## config.mk

```make
export PLATFORM = ihp-sg13g2
export DESIGN_NAME = distance_display_top
export DESIGN_NICKNAME = d
export VERILOG_FILES = /design/src/rtl/distance_display_top.sv
export SDC_FILE = /design/constraint.sdc
export NUM_CORES = 1
export LEC_CHECK = 0
export ABC_AREA = 1
export BUFFER_PORTS_ARGS = -buffer_cell sg13g2_buf_2
export CELL_PAD_IN_SITES_DETAIL_PLACEMENT = 2
export CELL_PAD_IN_SITES_GLOBAL_PLACEMENT = 2
export CORE_MARGIN = 20
export CORE_UTILIZATION = 37
export DETAILED_ROUTE_END_ITERATION = 8
export GPL_ROUTABILITY_DRIVEN = 0
export PLACE_DENSITY_LB_ADDON = 0.25
export SLEW_MARGIN = 20
export SYNTH_ARGS = -nofsm -noshare
export SYNTH_HDL_FRONTEND = slang
export SYNTH_SLANG_ARGS = --single-unit
```

## constraint.sdc

```tcl
create_clock -name clk -period 3.3 [get_ports clk]
set_clock_uncertainty 0.15 [all_clocks]
set_input_delay 0.495 -clock clk [delete_from_list [all_inputs] [get_ports clk]]
set_output_delay 0.495 -clock clk [all_outputs]
set_load 0.005 [all_outputs]
```

## src/rtl/distance_display_top.sv

```systemverilog
`timescale 1ns/1ps
// Ultrasonic ranger: times the echo pulse in cm (0..999) and sends three 7-segment digits to a strobe/clock/data display.
// A frame starts one cycle after a request; a request that arrives during a frame is held until that frame ends.
module distance_display_top #(
  parameter int PERIOD   = 6_000_000,
  parameter int TRIG_LEN = 1000,
  parameter int PRESCALE = 5800,
  parameter int HALF_BIT = 200
) (
  input  logic clk,
  input  logic rst,
  input  logic echo,
  output logic trig,
  output logic stb,
  output logic dio,
  output logic clk_kHz
);
  localparam int PW = $clog2(PERIOD);
  localparam int SW = $clog2(PRESCALE);
  localparam int TW = $clog2(2 * HALF_BIT);
  localparam logic [PW-1:0] PER_LAST  = PW'(PERIOD - 1);
  localparam logic [PW-1:0] TRIG_END  = PW'(TRIG_LEN);
  localparam logic [SW-1:0] PRE_LAST  = SW'(PRESCALE - 1);
  localparam logic [TW-1:0] HALF_LAST = TW'(HALF_BIT - 1);
  localparam logic [TW-1:0] BIT_LAST  = TW'(2 * HALF_BIT - 1);
  localparam logic [11:0]   CM_MAX    = 12'd999;

  typedef enum logic [2:0] {S_IDLE, S_PRE, S_LOW, S_HIGH, S_POST, S_GAP} state_t;

  logic echo_s1_q, echo_s2_q, echo_s3_q, echo_fall;
  logic [PW-1:0] period_q;
  logic trig_q;
  logic [SW-1:0] presc_q;
  logic [11:0] cm_q, distance_q;
  logic conv_load_q, conv_done;
  logic [3:0] conv_cnt_q;
  logic [23:0] sr_q, sr_step;
  logic [3:0] dig_h_q, dig_t_q, dig_u_q, snap_h_q, snap_t_q, snap_u_q;
  state_t state_q, state_d;
  logic [TW-1:0] tmr_q, tmr_d;
  logic [2:0] txn_q, txn_d, bit_q, bit_d;
  logic byte_q, byte_d, req_q, frame_start, last_byte;
  logic [7:0] cur_byte;
  logic stb_q, dio_q, ck_q;

  function automatic logic [7:0] seg7(input logic [3:0] d);
    case (d)
      4'd0: seg7 = 8'h3F;
      4'd1: seg7 = 8'h06;
      4'd2: seg7 = 8'h5B;
      4'd3: seg7 = 8'h4F;
      4'd4: seg7 = 8'h66;
      4'd5: seg7 = 8'h6D;
      4'd6: seg7 = 8'h7D;
      4'd7: seg7 = 8'h07;
      4'd8: seg7 = 8'h7F;
      4'd9: seg7 = 8'h6F;
      default: seg7 = 8'h00;
    endcase
  endfunction

  // sr layout is {hundreds, tens, units, binary}; one shift-add-3 step per cycle
  function automatic logic [23:0] dd_step(input logic [23:0] s);
    logic [23:0] r;
    r = s;
    for (int i = 0; i < 3; i++)
      if (r[12+4*i +: 4] >= 4'd5) r[12+4*i +: 4] = r[12+4*i +: 4] + 4'd3;
    return {r[22:0], 1'b0};
  endfunction

  assign echo_fall = echo_s3_q & ~echo_s2_q;
  assign sr_step   = dd_step(sr_q);
  assign conv_done = (conv_cnt_q == 4'd1);

  always_ff @(posedge clk or posedge rst) begin
    if (rst) begin
      {echo_s1_q, echo_s2_q, echo_s3_q} <= '0;
      period_q <= '0;
      trig_q   <= 1'b0;
    end else begin
      {echo_s1_q, echo_s2_q, echo_s3_q} <= {echo, echo_s1_q, echo_s2_q};
      period_q <= (period_q == PER_LAST) ? '0 : period_q + 1'b1;
      trig_q   <= (period_q < TRIG_END);
    end
  end

  always_ff @(posedge clk or posedge rst) begin
    if (rst) begin
      presc_q    <= '0;
      cm_q       <= '0;
      distance_q <= '0;
    end else begin
      if (echo_s2_q) begin
        if (presc_q == PRE_LAST) begin
          presc_q <= '0;
          if (cm_q != CM_MAX) cm_q <= cm_q + 12'd1;
        end else begin
          presc_q <= presc_q + 1'b1;
        end
      end else begin
        presc_q <= '0;
      end
      if (echo_fall) begin
        distance_q <= cm_q;
        cm_q       <= '0;
      end
    end
  end

  always_ff @(posedge clk or posedge rst) begin
    if (rst) begin
      conv_load_q <= 1'b0;
      conv_cnt_q  <= '0;
      sr_q        <= '0;
      {dig_h_q, dig_t_q, dig_u_q} <= '0;
    end else begin
      conv_load_q <= echo_fall;
      if (conv_load_q) begin
        sr_q       <= {12'd0, distance_q};
        conv_cnt_q <= 4'd12;
      end else if (conv_cnt_q != 4'd0) begin
        sr_q       <= sr_step;
        conv_cnt_q <= conv_cnt_q - 4'd1;
        if (conv_done) {dig_h_q, dig_t_q, dig_u_q} <= sr_step[23:12];
      end
    end
  end

  always_comb begin
    cur_byte = 8'h8F;
    case (txn_q)
      3'd0: cur_byte = 8'h44;
      3'd1: cur_byte = byte_q ? seg7(snap_h_q) : 8'hC0;
      3'd2: cur_byte = byte_q ? seg7(snap_t_q) : 8'hC2;
      3'd3: cur_byte = byte_q ? seg7(snap_u_q) : 8'hC4;
      default: cur_byte = 8'h8F;
    endcase
  end

  assign last_byte = (txn_q == 3'd0 || txn_q == 3'd4) ? 1'b1 : byte_q;

  always_comb begin
    state_d     = state_q;
    tmr_d       = tmr_q + 1'b1;
    txn_d       = txn_q;
    byte_d      = byte_q;
    bit_d       = bit_q;
    frame_start = 1'b0;
    case (state_q)
      S_IDLE: begin
        tmr_d = '0;
        if (req_q) begin
          frame_start = 1'b1;
          state_d = S_PRE;
          txn_d   = '0;
          byte_d  = 1'b0;
          bit_d   = '0;
        end
      end
      S_PRE: if (tmr_q == BIT_LAST) begin state_d = S_LOW; tmr_d = '0; end
      S_LOW: if (tmr_q == HALF_LAST) begin state_d = S_HIGH; tmr_d = '0; end
      S_HIGH: if (tmr_q == HALF_LAST) begin
        tmr_d = '0;
        if (bit_q != 3'd7) begin
          bit_d = bit_q + 3'd1;
          state_d = S_LOW;
        end else if (!last_byte) begin
          bit_d = '0;
          byte_d = 1'b1;
          state_d = S_LOW;
        end else begin
          state_d = S_POST;
        end
      end
      S_POST: if (tmr_q == HALF_LAST) begin state_d = S_GAP; tmr_d = '0; end
      S_GAP: if (tmr_q == BIT_LAST) begin
        tmr_d = '0;
        if (txn_q == 3'd4) begin
          state_d = S_IDLE;
        end else begin
          state_d = S_PRE;
          txn_d   = txn_q + 3'd1;
          byte_d  = 1'b0;
          bit_d   = '0;
        end
      end
      default: state_d = S_IDLE;
    endcase
  end

  // req resets to 1 so the first frame (000) goes out right after reset release
  always_ff @(posedge clk or posedge rst) begin
    if (rst) begin
      state_q <= S_IDLE;
      tmr_q   <= '0;
      txn_q   <= '0;
      byte_q  <= 1'b0;
      bit_q   <= '0;
      req_q   <= 1'b1;
      {snap_h_q, snap_t_q, snap_u_q} <= '0;
    end else begin
      state_q <= state_d;
      tmr_q   <= tmr_d;
      txn_q   <= txn_d;
      byte_q  <= byte_d;
      bit_q   <= bit_d;
      req_q   <= (req_q & ~frame_start) | conv_done;
      if (frame_start) {snap_h_q, snap_t_q, snap_u_q} <= {dig_h_q, dig_t_q, dig_u_q};
    end
  end

  always_ff @(posedge clk or posedge rst) begin
    if (rst) begin
      stb_q <= 1'b1;
      dio_q <= 1'b1;
      ck_q  <= 1'b1;
    end else begin
      stb_q <= (state_q == S_IDLE) || (state_q == S_GAP);
      ck_q  <= (state_q != S_LOW);
      dio_q <= (state_q == S_LOW || state_q == S_HIGH || state_q == S_POST) ? cur_byte[bit_q] : 1'b1;
    end
  end

  assign trig    = trig_q;
  assign stb     = stb_q;
  assign dio     = dio_q;
  assign clk_kHz = ck_q;
endmodule

```

# Word level (Yosys, flattened, before mapping)
# Memories as Yosys holds them, arrays and structs flattened.
# Index checks and enable logic that the tools add are counted.
dict set report totals {
  rom_bits 336
  ff_bits 140
  memories 3
  output_inout_bits 4
  input_bits 3
}
dict set report classes {
  reduce_logical 21
  bitwise 6
  eq_ne 27
  n_lt_le_gt_ge 5
  addsub 10
  mux 54
}
# name depth width read_ports rd_ports_with_merged_regs wr line_no
set memory_table {}
lappend memory_table {{(no name shown)} 16 7 1 0 0 47} ;# case (d)
lappend memory_table {{(no name shown)} 16 7 1 0 0 47}
lappend memory_table {{(no name shown)} 16 7 1 0 0 47}
# operator n
set ops {}
lappend ops {{two-way mux 3 bit} 17}
lappend ops {{two-way mux 12 bit} 4}
lappend ops {{two-way mux 24 bit} 2}
lappend ops {{case mux 8 bit (4 select lines)} 1}
lappend ops {{case mux 9 bit (3 select lines)} 1}
lappend ops {{two-way mux 13 bit} 2}
lappend ops {{two-way mux 8 bit} 3}
lappend ops {{adder 23 x 1 -> 23 bit (second input constant)} 1}
lappend ops {{equality test 23 bit (second input constant)} 1}
lappend ops {{less-than comparator 23 x 10 -> 1 bit (second input constant)} 1}
lappend ops {{two-way mux 23 bit} 1}
lappend ops {{two-way mux 9 bit} 2}
lappend ops {{inequality test 2 bit (second input constant)} 9}
lappend ops {{case mux 3 bit (6 select lines)} 1}
lappend ops {{two-way mux 4 bit} 4}
lappend ops {{adder 13 x 1 -> 13 bit (second input constant)} 1}
lappend ops {{equality test 13 bit (second input constant)} 1}
lappend ops {{adder 12 x 1 -> 12 bit (second input constant)} 1}
lappend ops {{equality test 3 x 2 -> 1 bit (second input constant)} 4}
lappend ops {{>= comparator 4 x 3 -> 1 bit (second input constant)} 3}
lappend ops {{two-way mux 1 bit} 12}
lappend ops {{inequality test 12 x 10 -> 1 bit (second input constant)} 1}
lappend ops {{AND reduction 6 bit} 2}
lappend ops {{nonzero test 2 bit} 5}
lappend ops {{29 further kinds} 43}

# Depth between registers and ports, before layout
dict set report logic_depth {
  ltp_word 7
  depth_mapped 13
  ltp_nobuf 13
}

# Worst setup path before layout
# Ideal clock, no wire load.
dict set report synth_path {
  path_kind {flip-flop to flip-flop}
  start {register period_q[0]}
  end {register period_q[22]}
  stages_incl_launch_ff 10
  slack_ns 1.726
  n_path_buf 0
  synth_period_minus_slack_ns 1.574
  arrival_time_ns 1.305
  path_cell_list {dfrbpq_1 > nand2_2 > nor3_2 > nand4_1 > nor3_2 > nand4_1 > nor3_2 > nand2_2 > nand2_2 > nor2b_2}
}
dict set report synth_via {
  elab_chain_cells 2
  word_cells_on_any_way 3
  classes_between {add/sub (1); eq/ne (1); mux (1)}
}
# item line_no
set synth_rtl {}
lappend synth_rtl {{from (decl)} 31} ;# logic [PW-1:0] period_q;
lappend synth_rtl {{from (signal assigned)} 82} ;# period_q <= (period_q == PER_LAST) ? '0 : period_q + 1'b1;
lappend synth_rtl {{adder 23 x 1 -> 23 bit / equality test 23 bit (equally long branches)} 82}
lappend synth_rtl {{two-way mux 23 bit *} 82}
# Every way passes the cells marked *; elsewhere a longest branch is shown, timed or not.
# A chain may end at the register's enable or synchronous reset.

# Final worst setup path
# Ends and elaborated chain as after synthesis.

==> flow_metrics.py <==
metrics = {
    "power_and_ir_drop": {
        "p_per_area_mw_per_mm2": 323,
        "p_leak_nw": 1200,
        "ir_drop_v": 0.00964,
    },
    "hold_path": {
        "hold_path.class": "reg -> reg",
    },
    "sta": {
        "setup_viol": 0,
        "drv_fanout": 1,
        "timing.setup.tns_ns": 0,
        "hold_viol": 0,
        "drv_slew": 0,
        "rsz0062_at_grt": "no",
        "min_period_over_period_pct": 57.9,
        "hold_ws_ns": 0.0416,
        "period_needed_ns": 1.91,
        "max_freq_ghz": 0.523,
        "maxSlewHeadroom_pct": 83.6,
        "worst_slew_pin_slew_ns": 0.412,
    },
    "routing": {
        "drtPass1Iterations": 4,
        "wire_per_inst_um": 25.5,
        "wl_metal3_mm": 9.06,
        "routed_via_density": 6.16,
        "wl_metal4_um": 227,
        "drcViolationCount": 0,
        "num_vias": 5538,
        "routed_wl_mm": 22.9,
        "dr.first_iter.drc_count": 250,
        "wl_metal2_mm": 13.6,
        "antenna_left": 0,
    },
    "clock_tree": {
        "cts_root_buf": "buf_8",
        "cts.clk_slew.worst_paths_ns": 0.03,
        "cts_sinks": 140,
        "cts_resized": 0,
        "clock_latency_ns": 0.37,
        "cts_buffers": 49,
        "cts_hold_buffers": 0,
        "cts_tree": "done",
        "htreeDepth": 5,
        "cts_setup_buffers": 0,
        "clockBufferDepth": 3,
    },
    "logic_synthesis": {
        "avgSynthCellArea_um2": 15.2,
        "synth_comb_area_leader": "simple AND/OR/NAND/NOR gates",
        "synth_seq_cells": 140,
        "synth_cells": 814,
        "netlist_area_mm2": 0.0124,
        "synthMuxAreaShare_pct": 0.588,
        "synth_compound_area_share_pct": 11.8,
        "synth.yosys.seq_area_share_pct": 55.5,
        "yosys_warnings": 1,
        "syn_nets": 817,
        "synth_cell_types": 28,
        "synth-simple-area-share_pct": 23.2,
        "synthXorXnorAreaFrac_pct": 1.88,
    },
    "final_layout": {
        "layout.nets": 892,
        "area_growth_syn_to_layout_pct": 14.1,
        "final_util_pct": 43.5,
        "antennaDiodeCount": 0,
        "layout_commonest_cell": "dfrbpq_1",
        "final_cell_mix": "dfrbpq_1 (140), inv_1 (139), nand2_1 (108)",
        "instances_no_fill": 899,
        "fin_area_mm2": 0.0141,
        "drive_above_1_share_pct": 8.01,
    },
    "place": {
        "post_dp_cell_area_mm2": 0.0125,
        "numPortBuffers": 6,
        "hpwl_mm": 17.1,
        "dpl.cell_count": 838,
    },
    "setup_path": {
        "cp_max_fo": 5,
        "crit_arrival_ns": 2.02,
        "crit_path_end_kind": "flop",
        "worstPathRequired_ns": 3.41,
        "cp-start-kind": "flop",
        "crit_type": "reg -> reg",
    },
    "floorplanning": {
        "initial_core_util_pct": 38.1,
        "rows": 47,
        "core-area_mm2": 0.0324,
        "tap_cells": 0,
        "die_height_um": 223,
        "num_io_pins": 7,
        "die_w_um": 223,
        "die-area_mm2": 0.0496,
    },
    "grt": {
        "grtUsagemetal2_pct": 17.4,
        "use_metal4_pct": 0,
        "grtUsageTotal_pct": 6.51,
        "grt_pass1_vias": 6186,
        "grt.busiest_layer": "Metal2",
        "grt_max_degree": 17,
        "grt_pass1_wl_mm": 38.9,
        "antenna_found_initial": 0,
        "use_metal3_pct": 9.46,
        "grt-ovfl-total": 0,
    },
    "run": {
        "drv_cap": 0,
    },
    "status": {
        "status": "complete, but fails checks",
        "violations": "max-fanout violations",
    },
}
[path summary, 6_finish.rpt]
path	startpoint	endpoint	slack [ns]	cells after the start
min reg2reg	echo_s1_q	echo_s2_q	0.04	0
min	echo_s1_q	echo_s2_q	0.04	0
max in group asynchronous	rst	txn_q[1]	1.91	5
max reg2reg	period_q[0]	period_q[22]	1.39	9
min in group asynchronous	rst	sr_q[6]	0.33	2
max	period_q[0]	period_q[22]	1.39	9
[through the flow]
step	worst slack [ns]	total power, mW
after floorplan	0.0579	2.48
after global placement	1.56	2.51
after detailed placement	1.47	2.51
after CTS	1.43	4.59
after global routing	1.19	4.70
final	1.39	4.56
[critical path: stages, from the launching register on]
cell,delay [ns]
dfrbpq_1,0.21
nand2_2,0.09
nor3_2,0.15
nand4_1,0.26
nor3_2,0.24
nand4_1,0.26
nor3_2,0.22
nand2_2,0.09
nand2_2,0.04
nor2b_2,0.09
[final cells by class]
cell class,count,area [um2]
Clock buffer,49,1500
Timing Repair Buffer,45,337
Multi-Input combinational cell,524,4630
Inverter,129,706
Fill cell,2105,18300
Clock inverter,12,65.3
Sequential cell,140,6860
[kinds of logic after synthesis]
family                 after synthesis
buffers and inverters              150
AND/OR/NAND/NOR                    348
multiplexers                         4
flip-flops                         140
AO/OA/AOI/OAI                      156
XOR/XNOR                            16
[cell usage after synthesis (all sizes together)]
| library cell | n | area share [%] |
|---|---|---|
| a21o | 3 | 0.31 |
| a21oi | 53 | 3.9 |
| a221oi | 1 | 0.12 |
| a22oi | 12 | 1.1 |
| and2 | 9 | 0.66 |
| buf | 21 | 1.3 |
| dfrbpq | 140 | 56 |
| inv | 129 | 5.7 |
| mux2 | 4 | 0.59 |
| nand2 | 113 | 6.8 |
| nand2b | 12 | 0.88 |
| nand3 | 25 | 1.8 |
| nand3b | 1 | 0.10 |
| nand4 | 9 | 0.79 |
| nor2 | 106 | 6.3 |
| nor2b | 14 | 1.1 |
| nor3 | 47 | 3.6 |
| nor4 | 12 | 1.1 |
| o21ai | 87 | 6.4 |
| xnor2 | 11 | 1.3 |
| xor2 | 5 | 0.59 |
[power breakdown]
part           switching [mW]  internal [mW]
Clock                   0.616           1.45
Sequential             0.0217           2.35
Combinational          0.0907         0.0321
Total                   0.729           3.83
[routing by layer]
| metal | part of all wire, % | vias up |
|---|---|---|
| Metal1 | - | 2923 |
| Metal3 | 39 | 40 |
| Metal4 | 0.99 | 0 |
| Metal2 | 60 | 2575 |
| Metal5 | 0 | - |
[registers in the layout (all words and copies together), names as in the netlist, 9 cells and up]
signal and cells:
distance_q 12, sr_q 24, tmr_q 9, period_q 23, presc_q 13, cm_q 12
Note: power is estimated with default switching activity, not from simulation.
